`config.mk`:
```
export PLATFORM = asap7
export DESIGN_NAME = przesuniecie_arbiter
export DESIGN_NICKNAME = d
export VERILOG_FILES = /design/src/rtl/przesuniecie_arbiter.sv
export SDC_FILE = /design/constraint.sdc
export NUM_CORES = 1
export LEC_CHECK = 0
export BUFFER_PORTS_ARGS = -buffer_cell BUFx2_ASAP7_75t_R
export CELL_PAD_IN_SITES_DETAIL_PLACEMENT = 2
export CELL_PAD_IN_SITES_GLOBAL_PLACEMENT = 2
export CORE_MARGIN = 1
export CORE_UTILIZATION = 34
export CORNER = BC
export CTS_CLUSTER_DIAMETER = 30
export DETAILED_ROUTE_END_ITERATION = 12
export GPL_TIMING_DRIVEN = 0
export PLACE_DENSITY = 0.84
export RECOVER_POWER = 100
export SLEW_MARGIN = 10
export SYNTH_ARGS = -nofsm -noshare
export SYNTH_HDL_FRONTEND = slang
export SYNTH_SLANG_ARGS = --single-unit
```
`constraint.sdc`:
```
# times in ps, capacitances in fF
create_clock -name i_clk -period 770 [get_ports i_clk]
set_clock_uncertainty 20 [all_clocks]
set_input_delay 77 -clock i_clk [delete_from_list [all_inputs] [get_ports i_clk]]
set_output_delay 77 -clock i_clk [all_outputs]
set_load 1 [all_outputs]
```
`src/rtl/przesuniecie_arbiter.sv`:
```
// Shift unit (A >>> ~B with error/overflow flags) and a two-port round-robin
// arbiter that shares it behind registered valid/ready handshakes.

module przesuniecie #(
    parameter int BITS = 32
) (
    input  logic signed [BITS-1:0] i_A,
    input  logic signed [BITS-1:0] i_B,
    output logic signed [BITS-1:0] o_result,
    output logic                   o_error,
    output logic                   o_overflow
);
    localparam logic signed [BITS-1:0] LP_MAX = BITS'(BITS);

    logic signed [BITS-1:0] w_amt;

    assign w_amt = ~i_B;

    always_comb begin
        o_result   = '0;
        o_error    = 1'b0;
        o_overflow = 1'b0;
        if (w_amt[BITS-1]) begin
            o_error = 1'b1;
        end else if (w_amt > LP_MAX) begin
            o_overflow = 1'b1;
        end else begin
            o_result = i_A >>> w_amt;
        end
    end
endmodule

module przesuniecie_arbiter #(
    parameter int BITS  = 32,
    parameter int CNT_W = 8
) (
    input  logic             i_clk,
    input  logic             i_rst_n,
    input  logic             i_req0_valid,
    output logic             o_req0_ready,
    input  logic [BITS-1:0]  i_req0_A,
    input  logic [BITS-1:0]  i_req0_B,
    input  logic             i_req1_valid,
    output logic             o_req1_ready,
    input  logic [BITS-1:0]  i_req1_A,
    input  logic [BITS-1:0]  i_req1_B,
    output logic             o_rsp_valid,
    input  logic             i_rsp_ready,
    output logic [BITS-1:0]  o_rsp_result,
    output logic             o_rsp_error,
    output logic             o_rsp_overflow,
    output logic             o_rsp_id,
    input  logic             i_cnt_clr,
    output logic [CNT_W-1:0] o_err_cnt,
    output logic [CNT_W-1:0] o_ovf_cnt
);
    typedef enum logic [1:0] {IDLE, EXEC, RESP} state_t;

    state_t                 r_state;
    state_t                 w_state_nxt;
    logic signed [BITS-1:0] r_a;
    logic signed [BITS-1:0] r_b;
    logic                   r_id;
    logic                   r_last_grant;
    logic                   w_grant;
    logic                   w_accept;
    logic signed [BITS-1:0] w_res;
    logic                   w_err;
    logic                   w_ovf;
    logic                   r_rsp_valid;
    logic [BITS-1:0]        r_rsp_result;
    logic                   r_rsp_error;
    logic                   r_rsp_overflow;
    logic                   r_rsp_id;
    logic [CNT_W-1:0]       r_err_cnt;
    logic [CNT_W-1:0]       r_ovf_cnt;

    przesuniecie #(.BITS(BITS)) u_shift (
        .i_A        (r_a),
        .i_B        (r_b),
        .o_result   (w_res),
        .o_error    (w_err),
        .o_overflow (w_ovf)
    );

    // Ready is gated by reset so every output reads 0 while reset is held.
    always_comb begin
        w_state_nxt  = r_state;
        w_grant      = 1'b0;
        w_accept     = 1'b0;
        o_req0_ready = 1'b0;
        o_req1_ready = 1'b0;
        case (r_state)
            IDLE: begin
                if (i_req0_valid && i_req1_valid) begin
                    w_grant = ~r_last_grant;
                end else begin
                    w_grant = i_req1_valid;
                end
                if ((i_req0_valid || i_req1_valid) && i_rst_n) begin
                    w_accept     = 1'b1;
                    o_req0_ready = ~w_grant;
                    o_req1_ready = w_grant;
                    w_state_nxt  = EXEC;
                end
            end
            EXEC: w_state_nxt = RESP;
            RESP: begin
                if (i_rsp_ready) begin
                    w_state_nxt = IDLE;
                end
            end
            default: w_state_nxt = IDLE;
        endcase
    end

    always_ff @(posedge i_clk or negedge i_rst_n) begin
        if (!i_rst_n) begin
            r_state        <= IDLE;
            r_a            <= '0;
            r_b            <= '0;
            r_id           <= 1'b0;
            r_last_grant   <= 1'b1;
            r_rsp_valid    <= 1'b0;
            r_rsp_result   <= '0;
            r_rsp_error    <= 1'b0;
            r_rsp_overflow <= 1'b0;
            r_rsp_id       <= 1'b0;
        end else begin
            r_state <= w_state_nxt;
            if (w_accept) begin
                r_a          <= w_grant ? i_req1_A : i_req0_A;
                r_b          <= w_grant ? i_req1_B : i_req0_B;
                r_id         <= w_grant;
                r_last_grant <= w_grant;
            end
            if (r_state == EXEC) begin
                r_rsp_valid    <= 1'b1;
                r_rsp_result   <= (w_err || w_ovf) ? '0 : w_res;
                r_rsp_error    <= w_err;
                r_rsp_overflow <= w_ovf;
                r_rsp_id       <= r_id;
            end else if (r_state == RESP && i_rsp_ready) begin
                r_rsp_valid <= 1'b0;
            end
        end
    end

    always_ff @(posedge i_clk or negedge i_rst_n) begin
        if (!i_rst_n) begin
            r_err_cnt <= '0;
            r_ovf_cnt <= '0;
        end else if (i_cnt_clr) begin
            r_err_cnt <= '0;
            r_ovf_cnt <= '0;
        end else if (r_state == EXEC) begin
            if (w_err && r_err_cnt != '1) begin
                r_err_cnt <= r_err_cnt + 1'b1;
            end
            if (w_ovf && r_ovf_cnt != '1) begin
                r_ovf_cnt <= r_ovf_cnt + 1'b1;
            end
        end
    end

    assign o_rsp_valid    = r_rsp_valid;
    assign o_rsp_result   = r_rsp_result;
    assign o_rsp_error    = r_rsp_error;
    assign o_rsp_overflow = r_rsp_overflow;
    assign o_rsp_id       = r_rsp_id;
    assign o_err_cnt      = r_err_cnt;
    assign o_ovf_cnt      = r_ovf_cnt;
endmodule
```
-- After elaboration in Yosys (flattened, before gate mapping)
Cells that the tools add are included.
- $add $sub $neg: 2
- $lt $le $gt $ge: 1
- equality and inequality tests: 6
- shifts and indexed selects: 1
- mux-type cells: 28
- bitwise operators: 3
- reductions and logical operators: 15
- operator list (kind ; number):
    32-bit two-way mux ; 5
    8-bit two-way mux ; 6
    32-bit by 7-bit > comparator with 1-bit output, second input constant ; 1
    32-bit NOT ; 1
    32-bit by 32-bit >>> shifter with 32-bit output ; 1
    8-bit by 1-bit adder with 8-bit output, second input constant ; 2
    8-bit inequality test, second input constant ; 2
    1-bit two-way mux ; 14
    2-bit nonzero test ; 4
    2-bit case mux with 3 select lines ; 1
    2-bit AND reduction ; 3
    1-bit logical AND ; 5
    2-bit two-way mux ; 2
    2-bit inequality test, second input constant ; 2
    2-bit by 1-bit == test with 1-bit output, second input constant ; 1
    2-bit == test, second input constant ; 1
    2-bit zero test ; 1
    1-bit logical OR ; 2
    1-bit NOT ; 2
- register bits after elaboration: 120
- bits of input ports: 134
- output and inout port bits: 54
- logic and storage cells: 68

-- Longest topological paths before layout
Gate-level depths: netlist (run 1).
- word-level depth: 8
- gate-level depth with buffers: 10

-- Hierarchy
Synthesis (run 1) repeated with hierarchy kept, for this count alone.
- cell total of the unflattened synthesis: 987
- area, all modules: 128.260 µm²
- modules (own cells, without submodules) (module ; instances ; cells an instance ; area each (µm²)):
    przesuniecie_arbiter ; 1 ; 594 ; 87.553
    przesuniecie ; 1 ; 393 ; 40.707

-- Worst setup path before layout (run 1)
No wires, ideal clock.
- path kind: register -> register
- start point: register r_b[31]
- end point: register r_rsp_result[14], in the netlist o_rsp_result[14]
- arrival: 259.1 ps
- required time: 735.3 ps
- path slack: 476.3 ps
- stages on the path, launching flop included: 10
- path buffers: 2
- clock period less this slack: 293.7 ps
- cell sequence: DFFASRHQNx1 -> OR4x1 -> OR4x1 -> BUFx3 -> OR4x2 -> BUFx6f -> OA22x2 -> NAND3x1 -> OA211x2 -> OA22x2
- longest elaborated chain between the ends: 6
- elaborated cells on any way between the ends: 10
- classes of those cells: order compare: 1; shift: 1; mux: 6; bitwise: 1; reduce/logical: 1
- ends and longest elaborated chain (item ; line ; text):
    from (decl) ; 62 ; logic signed [BITS-1:0] r_b;
    from (signal assigned) ; 133 ; r_b <= w_grant ? i_req1_B : i_req0_B;
    32-bit NOT * ; 17 ; assign w_amt = ~i_B;
    32-bit by 7-bit > comparator with 1-bit output ; 25 ; end else if (w_amt > LP_MAX) begin
    1-bit two-way mux ; 25 ;
    1-bit two-way mux ; 23 ; if (w_amt[BITS-1]) begin
    1-bit logical OR ; 139 ; r_rsp_result <= (w_err || w_ovf) ? '0 : w_res;
    32-bit two-way mux * ; 139 ;
    to (signal assigned) ; 139 ;
    to (decl) ; 71 ; logic [BITS-1:0] r_rsp_result;
Mark *: on every way between the ends. The rest lies on a longest branch, timed or not.
A chain may end at the register's enable or synchronous reset.

-- Worst setup path after layout (run 1)
- start point: input i_rst_n
- end point: output o_req0_ready
- longest elaborated chain between the ends: 3
- ends and longest elaborated chain (item ; line ; text):
    from (decl) ; 38 ; input logic i_rst_n,
    1-bit logical AND ; 100 ; if ((i_req0_valid || i_req1_valid) && i_rst_n) begin
    1-bit two-way mux ; 100 ;
    1-bit two-way mux ; 93 ; case (r_state)
    to (decl) ; 40 ; output logic o_req0_ready,
No other way between the ends.

==> out/metrics.yaml, run 1 <==
run_status:
  outcome: "finished clean"
clock_network:
  clkLatencyLatePin_ps: 64
  postCtsSetupBuffers: 0
  ctsResizeCount: 0
  numClockSinks: 120
  numCtsBuffers: 17
  clk_pin_slew_ps: 12
  clk_path_buf_depth: 2
  postCtsHoldBufs: 0
  cts_root_buf: "BUFx4"
  cts_tree: "done"
  htree_num_levels: 4
placement:
  dp_hpwl_um: 3030
  gp_congestion: 0.581
  io_buffers: 187
  pre_cts_slack_ps: 421
floorplanning:
  die_x_um: 21.2
  rows: 70
  die_h_um: 21.2
  start_util_pct: 34.6
  core_um2: 361
  num_io_pins: 188
  die_area_um2: 448
pwr:
  p_per_area_nw_per_um2: 8900
  comb_power_share_pct: 53.3
  intPower_w: 0.000757
  clkPwrFrac_pct: 19.2
  seq_power_share_pct: 27.4
  power_leakage_nw: 80.2
  p_sw_share_pct: 44.4
  ir_drop_v: 0.00210
  p_switching_w: 0.000603
finish:
  drive_gt1_share_pct: 39.4
  antenna_cells: 0
  fin_nets: 1419
  areaGrowthSynthToFinish_pct: 22.4
  fill_cells: 2321
sta:
  layout_min_cycle_time_ps: 415
  setup_ws_ps: 355
  worstMarginPinSlew_ps: 178
  slew_violations: 0
  finalSetupTns_ps: 0
  final_hold_viol_count: 0
  rsz0062_at_grt: "no"
  fmax_mhz: 2410
  relSlewSlack_pct: 44.4
  setup_viol: 0
  finalCritPeriodShare_pct: 53.9
drt:
  wirelength_um: 3690
  drc: 0
  ant_nets: 0
  drt_pass1_iterations: 4
  drtIter0Drc: 250
  vias: 10277
  viasPerCell: 7.15
  post_drt_wl_per_cell_um: 2.56
logic_synthesis:
  ys.flop_type: "DFFASRHQNx1"
  yosysWarnings: 1
  yosysSeqAreaShare_pct: 36.4
  synth_area_um2: 125
  synthCells: 958
  yosys.area.top_type: "DFFASRHQNx1"
  synth-compound-area-share_pct: 34.7
  synth_comb_area_leader: "compound AO/OA/AOI/OAI gates"
  synthSimpleGateAreaFrac_pct: 18.8
  ys_ff_latch: 120
  ys_top_cells_by_area: "DFFASRHQNx1, OA211x2, AOI21x1, NAND2x1, INVx1"
  avgSynthCellArea_um2: 0.130
  synth_xor_area_share_pct: 0.514
  synth_fa_ha_area_share_pct: 0
  yosysUniqueCellTypes: 43
  yosys.area.top_type_share_pct: 36.4
  async_flop_share_pct: 100
global_route:
  grt_pass1_wl_um: 5740
  grtUsageTotal_pct: 10.0
  grt-ovfl-total: 0
  grt_pass1_vias: 10331
  grt_max_degree: 46
setup_path:
  cpLargestDelayFamily: "buffers and inverters"
  cpMostUsedCell: "BUFx2"
  slowest_stage: "BUFx2"
  crit_chain: "BUFx2 > BUFx2 > NAND2x1 > BUFx2 > NOR2x1 > BUFx2"
  critPathLaunchType: "input port"
  critical_path_required_ps: 673
  max_stage_delay_ps: 65
  arrival_ps: 318
  critPathCaptureType: "output port"
  path_class: "in -> out"
  path_buf_inv: 4
  critPathMaxFanout: 42
run:
  drv_cap: 0
hold_path:
  hold_class: "in -> reg"
==> cell usage after synthesis (2+ instances only) <==
cell type / n
INVx1: 146
BUFx4f: 2
NAND3x1: 4
OA211x2: 96
OAI21x1: 20
AND4x1: 3
AOI211x1: 4
BUFx3: 2
XNOR2x2: 4
AO21x1: 49
AO22x1: 11
OR3x1: 33
AND5x1: 3
BUFx2: 65
NOR3x1: 2
OR4x1: 17
AO22x2: 2
AO211x2: 5
DFFASRHQNx1: 120
NOR2x1: 20
AOI21x1: 75
OAI22x1: 8
OR4x2: 2
AO222x2: 4
AO221x1: 22
OA21x2: 31
OA22x2: 10
OR5x1: 2
AND3x1: 20
OA222x2: 6
AOI221x1: 2
OR2x2: 12
NAND2x1: 98
BUFx6f: 3
OA31x2: 3
AND2x2: 40
AO32x1: 6
==> final timing paths <==
check / from / endpoint / slack (ps) / depth (start not counted)
setup / recovery: i_rst_n / o_req0_ready / 355 / 6
hold reg to reg: r_last_grant / r_last_grant / 19 / 1
max in group asynchronous: i_rst_n / r_last_grant / 565 / 2
min in group asynchronous: i_rst_n / o_rsp_result[19] / 11 / 1
setup reg to reg: r_b[31] / o_rsp_result[14] / 430 / 9
hold / removal: i_cnt_clr / o_err_cnt[4] / 8 / 2
==> metrics by stage <==
step / hold WS, ps / utilization, % / power, W / cell area [um^2] / instances
floorplan: 16.8 / - / 0.000964 / 130 / 1077
global placement: 18.3 / 40.9 / 0.00109 / 148 / 1404
detailed placement: 18.5 / 41.1 / 0.00110 / 148 / 1406
CTS: 4.14 / 42.5 / 0.00137 / 154 / 1438
global route: 5.12 / 42.3 / 0.00141 / 153 / 1438
finish: 7.69 / 42.3 / 0.00136 / 153 / 1438
==> cell type report <==
cell class                      count  area [um^2]  area share [%]
Multi-Input combinational cell    619         67.4            44.1
Clock inverter                     14         1.57            1.03
Sequential cell                   120         45.5            29.8
Buffer                             72         5.41            3.54
Clock buffer                       18         3.54            2.32
Inverter                          146         6.39            4.18
Tap cell                          140         4.08            2.67
Timing Repair Buffer              189         13.8            9.01
Tie cell                          120         5.25            3.43
==> registers in the layout, indices dropped and copies added (netlist names), 2 cells and up <==
register      flops
o_err_cnt         8
o_ovf_cnt         8
o_rsp_result     32
r_a              32
r_b              32
r_state           2
==> cells by family after synthesis <==
group | Yosys count
AO/OA/AOI/OAI | 358
buffers and inverters | 218
AND/OR/NAND/NOR | 257
flip-flops | 120
XOR/XNOR | 4
other | 1
==> power by group through the flow <==
stage	clock (W)	combinational, W	sequential (W)
final	0.000261	0.000725	0.000373
after global routing	0.000272	0.000759	0.000378
after CTS	0.000265	0.000727	0.000373
after detailed placement	0	0.000725	0.000378
after global placement	0	0.000716	0.000376
after floorplan	0	0.000601	0.000363
==> layer usage <==
metal	routed length [um]	share of wire [%]	GRT usage [%]
M2	1530	41	23.5
M3	1800	49	20.2
M4	242	6.6	2.40
M5	111	3.0	2.61
M6	0	0	0
M7	0	0	0
==> cells in the final DEF (no fill, tap or decap), types with 5 or more instances in the layout <==
cell type / instances
DFFASRHQNx1: 120
AO221x1: 22
OA21x2: 31
OA22x2: 10
OR2x2: 12
AND2x2: 40
NAND2x1: 98
INVx1: 146
AO22x1: 11
INVx4: 5
OA222x2: 6
AO21x1: 49
OA211x2: 96
OR3x1: 33
BUFx2: 258
OR4x1: 18
AO32x1: 6
AO211x2: 5
INVx5: 7
BUFx10: 16
OAI21x1: 20
AND3x1: 20
AOI21x1: 75
OAI22x1: 8
TIEHIx1: 120
NOR2x1: 20
Power figures use the tool's default switching activity.
==> inputs of run 2 (changes only) <==
==> constraint.sdc (replaced) <==
# times in ps, capacitances in fF
create_clock -name i_clk -period 410 [get_ports i_clk]
set_clock_uncertainty 20 [all_clocks]
set_input_delay 41 -clock i_clk [delete_from_list [all_inputs] [get_ports i_clk]]
set_output_delay 41 -clock i_clk [all_outputs]
set_load 1 [all_outputs]
==> run 2 against run 1 <==
  * Global-route usage up 2.9 points
  * Count of clock-buffer cells in the layout unchanged
  * Critical path depth up 3
  * Non-clock buffer count up 267
  * Critical path type is now reg -> reg
  * Die area unchanged
  * Wire length up 31%
  * Sequential power up 91%
  * Combinational power up 120%
==> out/metrics.yaml, run 2 (synthesis gave the netlist of run 1 again) <==
floorplanning:
  rows: 70  # unchanged
  die_x_um: 21.2  # unchanged
  core_um2: 361  # unchanged
  die_area_um2: 448  # unchanged
  num_io_pins: 188  # unchanged
  start_util_pct: 34.6  # unchanged
  die_h_um: 21.2  # unchanged
setup_path:
  critPathMaxFanout: 10  # -76%
  arrival_ps: 370  # +52 ps
  critPathLaunchType: "flop"
  critical_path_required_ps: 438  # -235 ps
  critPathCaptureType: "flop"
  path_class: "reg -> reg"
sta:
  setup_viol: 0  # unchanged
  rsz0062_at_grt: "no"
  worstMarginPinSlew_ps: 189  # +11.1 ps
  relSlewSlack_pct: 40.9  # -3.5 points
  fmax_mhz: 2920
  final_hold_viol_count: 0  # unchanged
  slew_violations: 0  # unchanged
  finalCritPeriodShare_pct: 83.6
  layout_min_cycle_time_ps: 343
finish:
  fill_cells: 2513  # +8.3%
  final_common_cell: "BUFx2"
  drive_gt1_share_pct: 49.8  # +10 points
  most-common-layout-cells: "BUFx2, INVx1, DFFASRHQNx1, TIEHIx1, NAND2x1"
  regArea_um2: 45.5  # unchanged
  multi_input_area_um2: 67.4  # unchanged
  fin_cells: 1705  # +19%
  fin_nets: 1686  # +19%
  areaGrowthSynthToFinish_pct: 38.0
  antenna_cells: 0  # unchanged
drt:
  drc: 0  # unchanged
  wl_m4_um: 388  # +60%
  drt_pass1_iterations: 6  # +2
  wirelength_um: 4830  # +31%
  drtIter0Drc: 283  # +13%
  route.m3.wl_um: 2570  # +43%
  post_drt_wl_per_cell_um: 2.83  # +11%
  ant_nets: 0  # unchanged
  vias: 12367  # +20%
  viasPerCell: 7.25  # +1.5%
  m2_length_um: 1750  # +15%
pwr:
  power_w: 0.00281  # +110%
  p_switching_w: 0.00125  # +110%
  clkPwrFrac_pct: 17.9  # -1.3 points
  seq_power_share_pct: 25.4  # -2.0 points
  intPower_w: 0.00156  # +110%
  comb_power_share_pct: 56.8  # +3.5 points
  power_leakage_nw: 93.0  # +16%
  ir_drop_v: 0.00424  # +100%
  p_per_area_nw_per_um2: 16300  # +84%
  p_sw_share_pct: 44.4  # +0.075 points
placement:
  place_inst: 1406  # unchanged
  dp_hpwl_um: 3030  # unchanged
  io_buffers: 187  # unchanged
  gp_congestion: 0.581  # unchanged
global_route:
  grt-ovfl-total: 0  # unchanged
  grt_max_degree: 46  # unchanged
  grt_pass1_vias: 12105  # +17%
  grt_pass1_wl_um: 7280  # +27%
  grtUsageTotal_pct: 12.9  # +2.9 points
clock_network:
  cts_tree: "done"
  numClockSinks: 120  # unchanged
  numCtsBuffers: 17  # unchanged
  postCtsSetupBuffers: 0  # unchanged
  clk_path_buf_depth: 2  # unchanged
  htree_num_levels: 4  # unchanged
  clkLatencyLatePin_ps: 64  # about the same
  cts_root_buf: "BUFx4"
  clk_pin_slew_ps: 12  # about the same
run:
  drv_cap: 0  # unchanged
hold_path:
  hold_class: "in -> reg"
run_status:
  outcome: "finished clean"
## run 2: cell count changes in the layout (fill, tap and decap cells not counted), sizes merged
| cell | previous run | this run |
|---|---|---|
| BUF | 279 | 546 |
## run 2: area by class of cell
type | count | share of cell area, %
Timing Repair Buffer | 456 | 19.3
Sequential cell | 120 | 26.4
Tap cell | 140 | 2.37
Buffer | 72 | 3.14
Multi-Input combinational cell | 619 | 39.1
Inverter | 146 | 3.71
Tie cell | 120 | 3.05
Clock buffer | 18 | 2.06
Clock inverter | 14 | 0.914
## run 2: through the flow
step | utilization [%] | hold WS [ps] | setup TNS [ps] | instance area [um^2] | worst slack, ps
after floorplan | - | -4.79 | 0 | 130 | 116
after global placement | 40.9 | 18.3 | -563 | 148 | -24.9
after detailed placement | 41.1 | 18.5 | 0 | 148 | 91.4
after CTS | 47.9 | 2.61 | 0 | 173 | 84.7
after global routing | 47.7 | 2.88 | 0 | 172 | 61.7
final | 47.7 | 5.42 | 0 | 172 | 67.4
## run 2: final timing paths
| check | from | to | slack (ps) | cells after the start |
|---|---|---|---|---|
| setup / recovery | r_b[31] | o_rsp_result[14] | 67 | 9 |
| hold / removal | i_rsp_ready | o_rsp_valid | 5 | 5 |
| setup reg to reg | r_b[31] | o_rsp_result[14] | 67 | 9 |
| hold reg to reg | o_rsp_overflow | o_rsp_overflow | 19 | 1 |
| max in group asynchronous | i_rst_n | r_last_grant | 262 | 5 |
| min in group asynchronous | i_rst_n | o_rsp_result[19] | 23 | 5 |
## run 2: routing by layer
layer	track usage, %	part of all wire [%]	vias to the layer above
M1	-	-	4446
M2	27.9	36	6975
M3	29.0	53	808
M4	2.85	8.0	134
M5	2.39	2.4	2
M6	0	0	2
M7	0	0	-
## run 2: power groups by stage
stage	registers, W	logic [W]	clock network [W]
finish	0.000714	0.00160	0.000503
global route	0.000720	0.00165	0.000518
CTS	0.000702	0.00155	0.000498
detailed placement	0.000709	0.00136	0
global placement	0.000707	0.00134	0
floorplan	0.000683	0.00113	0
## run 2: worst max-delay path: stages, from the launching register on
cell         delay, ps
DFFASRHQNx1         59
OR4x1               37
OR4x1               28
BUFx2               24
OR4x1               44
BUFx2               32
OA22x2              26
NAND3x1             13
OA211x2             23
OA22x2              17
## run 2: timing repair
item / 4_1_cts / 5_1_grt
hold endpoints to repair: 106 / 0
hold buffers: 267 / 0
resized for setup: 0 / 0
==> inputs of run 3 (changes only) <==
--- a/config.mk
+++ b/config.mk
@@ -9,12 +9,12 @@
 export CELL_PAD_IN_SITES_DETAIL_PLACEMENT = 2
 export CELL_PAD_IN_SITES_GLOBAL_PLACEMENT = 2
 export CORE_MARGIN = 1
-export CORE_UTILIZATION = 34
+export CORE_UTILIZATION = 33
 export CORNER = BC
 export CTS_CLUSTER_DIAMETER = 30
 export DETAILED_ROUTE_END_ITERATION = 12
 export GPL_TIMING_DRIVEN = 0
-export PLACE_DENSITY = 0.84
+export PLACE_DENSITY = 0.85
 export RECOVER_POWER = 100
 export SLEW_MARGIN = 10
 export SYNTH_ARGS = -nofsm -noshare
==> constraint.sdc (replaced) <==
# times in ps, capacitances in fF
create_clock -name i_clk -period 295 [get_ports i_clk]
set_clock_uncertainty 20 [all_clocks]
set_input_delay 29.5 -clock i_clk [delete_from_list [all_inputs] [get_ports i_clk]]
set_output_delay 29.5 -clock i_clk [all_outputs]
set_load 1 [all_outputs]
==> run 3 against run 2 <==
  * Critical path depth stayed put
  * Via count is 14% higher
  * Critical endpoint is now o_rsp_result[2]
  * Non-clock buffer count up 151
  * Hold slack worse by 5.8 ps
  * The flow now finishes with violations (negative hold slack, negative setup slack)
  * Setup slack got worse by 83 ps
  * Wire length grew 28%
  * Global-route usage is 0.30 points higher
  * Count of clock-buffer cells in the layout unchanged
  * Total power up 50%
==> out/metrics.yaml, run 3 (synthesis gave the netlist of run 1 again) <==
run_status:
  outcome: "finished with violations"
  violations: "negative hold slack, negative setup slack"
setup_path:
  endpoint: "o_rsp_result[2]"
  path_class: "reg -> reg"
  rr_startpoint: "r_b[17]"
  critPathLaunchType: "flop"
  timing.rr.end: "o_rsp_result[2]"
  reg2reg_depth: 9  # unchanged
  cp-startpoint: "r_b[17]"
  arrival_ps: 339  # -31 ps
  critPathCaptureType: "flop"
  critical_path_required_ps: 324  # -114 ps
  critPathMaxFanout: 5  # -5
  r2r_slack_ps: -15  # -83 ps
clock_network:
  clk_path_buf_depth: 2  # unchanged
  cts_tree: "done"
  numCtsBuffers: 17  # unchanged
  clk_pin_slew_ps: 16  # +4 ps
  cts_root_buf: "BUFx4"
  htree_num_levels: 4  # unchanged
  clkLatencyLatePin_ps: 65  # about the same
  numClockSinks: 120  # unchanged
finish:
  antenna_cells: 0  # unchanged
  drive_gt1_share_pct: 54.8  # +5.0 points
  postLayoutCoreUtil_pct: 50.1  # +2.4 points
  fin_cells: 1858  # +9.0%
  fill_cells: 2612  # +3.9%
  fin_nets: 1837  # +9.0%
  areaGrowthSynthToFinish_pct: 49.1
  multi_input_area_um2: 67.8  # +0.67%
  regArea_um2: 45.5  # unchanged
  most-common-layout-cells: "BUFx2, INVx1, DFFASRHQNx1, TIEHIx1, OA211x2"
  final_common_cell: "BUFx2"
  design_area_um2: 186  # +8.0%
placement:
  gp_congestion: 0.582  # about the same
  io_buffers: 187  # unchanged
  place_inst: 1408  # +0.14%
  place_area_um2: 149  # about the same
  pre_cts_slack_ps: -26.4  # -118 ps
  dp_hpwl_um: 3030  # -0.16%
drt:
  post_drt_wl_per_cell_um: 3.34  # +18%
  route.m3.wl_um: 3200  # +24%
  vias: 14135  # +14%
  drt_pass1_iterations: 4  # -2
  m2_length_um: 2030  # +16%
  drtIter0Drc: 293  # +3.5%
  viasPerCell: 7.61  # +4.9%
  drc: 0  # unchanged
  wirelength_um: 6200  # +28%
  ant_nets: 0  # unchanged
  wl_m4_um: 690  # +78%
sta:
  finalCritPeriodShare_pct: 105  # +22 points
  final_hold_viol_count: 1  # +1
  setup_viol: 56  # +56
  whs_ps: -0.361  # -5.78 ps
  layout_min_cycle_time_ps: 310  # -32.2 ps
  rsz0062_at_grt: "yes"
  finalSetupTns_ps: -356  # -356 ps
  worstMarginPinSlew_ps: 130  # -59.0 ps
  slew_violations: 0  # unchanged
  relSlewSlack_pct: 59.3  # +18 points
  fmax_mhz: 3220  # +10%
  setup_ws_ps: -15.4  # -82.8 ps
run:
  drv_cap: 0  # unchanged
floorplanning:
  core_um2: 372  # +2.9%
  die_area_um2: 460  # +2.7%
  rows: 71  # +1.4%
  start_util_pct: 33.6  # -0.96 points
  num_io_pins: 188  # unchanged
  die_h_um: 21.5  # +1.4%
  die_x_um: 21.5  # +1.4%
global_route:
  grt_max_degree: 51  # +11%
  grt_pass1_vias: 12487  # +3.2%
  grtUsageTotal_pct: 13.2  # +0.30 points
  grt-ovfl-total: 0  # unchanged
  grt_pass1_wl_um: 7540  # +3.6%
hold_path:
  whs_path_depth: 6  # +1
  hold_class: "in -> reg"
  hp-start: "i_req1_A[1]"
pwr:
  p_sw_share_pct: 45.6  # +1.1 points
  power_leakage_nw: 106  # +14%
  ir_drop_v: 0.00628  # +48%
  comb_power_share_pct: 59.2  # +2.4 points
  intPower_w: 0.00229  # +47%
  seq_power_share_pct: 23.8  # -1.6 points
  clkPwrFrac_pct: 17.0  # -0.9 points
  p_switching_w: 0.00192  # +53%
  p_per_area_nw_per_um2: 22600  # +39%
[run 3: cell count changes in the layout (fill, tap and decap cells not counted), sizes merged]
cell,previous run,this run
CKINVDC,1,2
BUF,546,697
INV,159,158
[run 3: power by group through the flow]
stage | sequential, W | clock (W) | combinational, W
after global routing | 0.00100 | 0.000734 | 0.00254
after floorplan | 0.000949 | 0 | 0.00157
after detailed placement | 0.000984 | 0 | 0.00189
after global placement | 0.000983 | 0 | 0.00187
final | 0.00100 | 0.000714 | 0.00250
after CTS | 0.000964 | 0.000698 | 0.00220
[run 3: worst max-delay path, cell delays in order (launching register included)]
cell	delay [ps]
DFFASRHQNx1	49
OR4x1	34
OR4x1	36
BUFx6f	19
OR4x2	40
BUFx6f	18
OA22x2	22
NAND2x1	8
AO221x1	24
AO221x2	21
[run 3: metrics by stage]
step | power [W] | hold WS [ps]
4_1_cts | 0.00387 | -45.4
2_1_floorplan | 0.00252 | -16.3
5_1_grt | 0.00427 | -1.60
3_5_place_dp | 0.00288 | 18.9
3_3_place_gp | 0.00285 | 18.2
6_report | 0.00421 | -0.361
[run 3: area by class of cell]
type,count,share of cell area [%]
buffer,71,3.35
clock inverter,14,0.963
timing repair buffer,608,24.4
tap,142,2.22
multi-input combinational,619,36.4
clock buffer,18,1.93
inverter,146,3.43
tie,120,2.82
sequential,120,24.4
[run 3: how the worst min path moves through the flow]
stage                                  to  slack (ps)
final                              r_a[1]        -0.4
after floorplan              r_last_grant         -16
after global placement     o_rsp_overflow          18
after detailed placement   o_rsp_overflow          19
after global routing               r_a[1]          -2
after CTS                 o_rsp_result[6]         -45
[run 3: routing by layer]
metal	share of wire [%]	track usage (%)	vias up
M7	0.032	0	-
M6	0.048	0	2
M5	4.3	2.62	4
M4	11	3.07	245
M3	52	29.7	1235
M2	33	28.2	7901
M1	-	-	4748
[run 3: what timing repair did]
item                       4_1_cts  5_1_grt
pin swaps                       11       33
setup endpoints to repair       34       59
resized for setup               15       27
hold endpoints to repair       126       81
cloned                           2        5
hold buffers                   294       79
setup buffers                   17       22
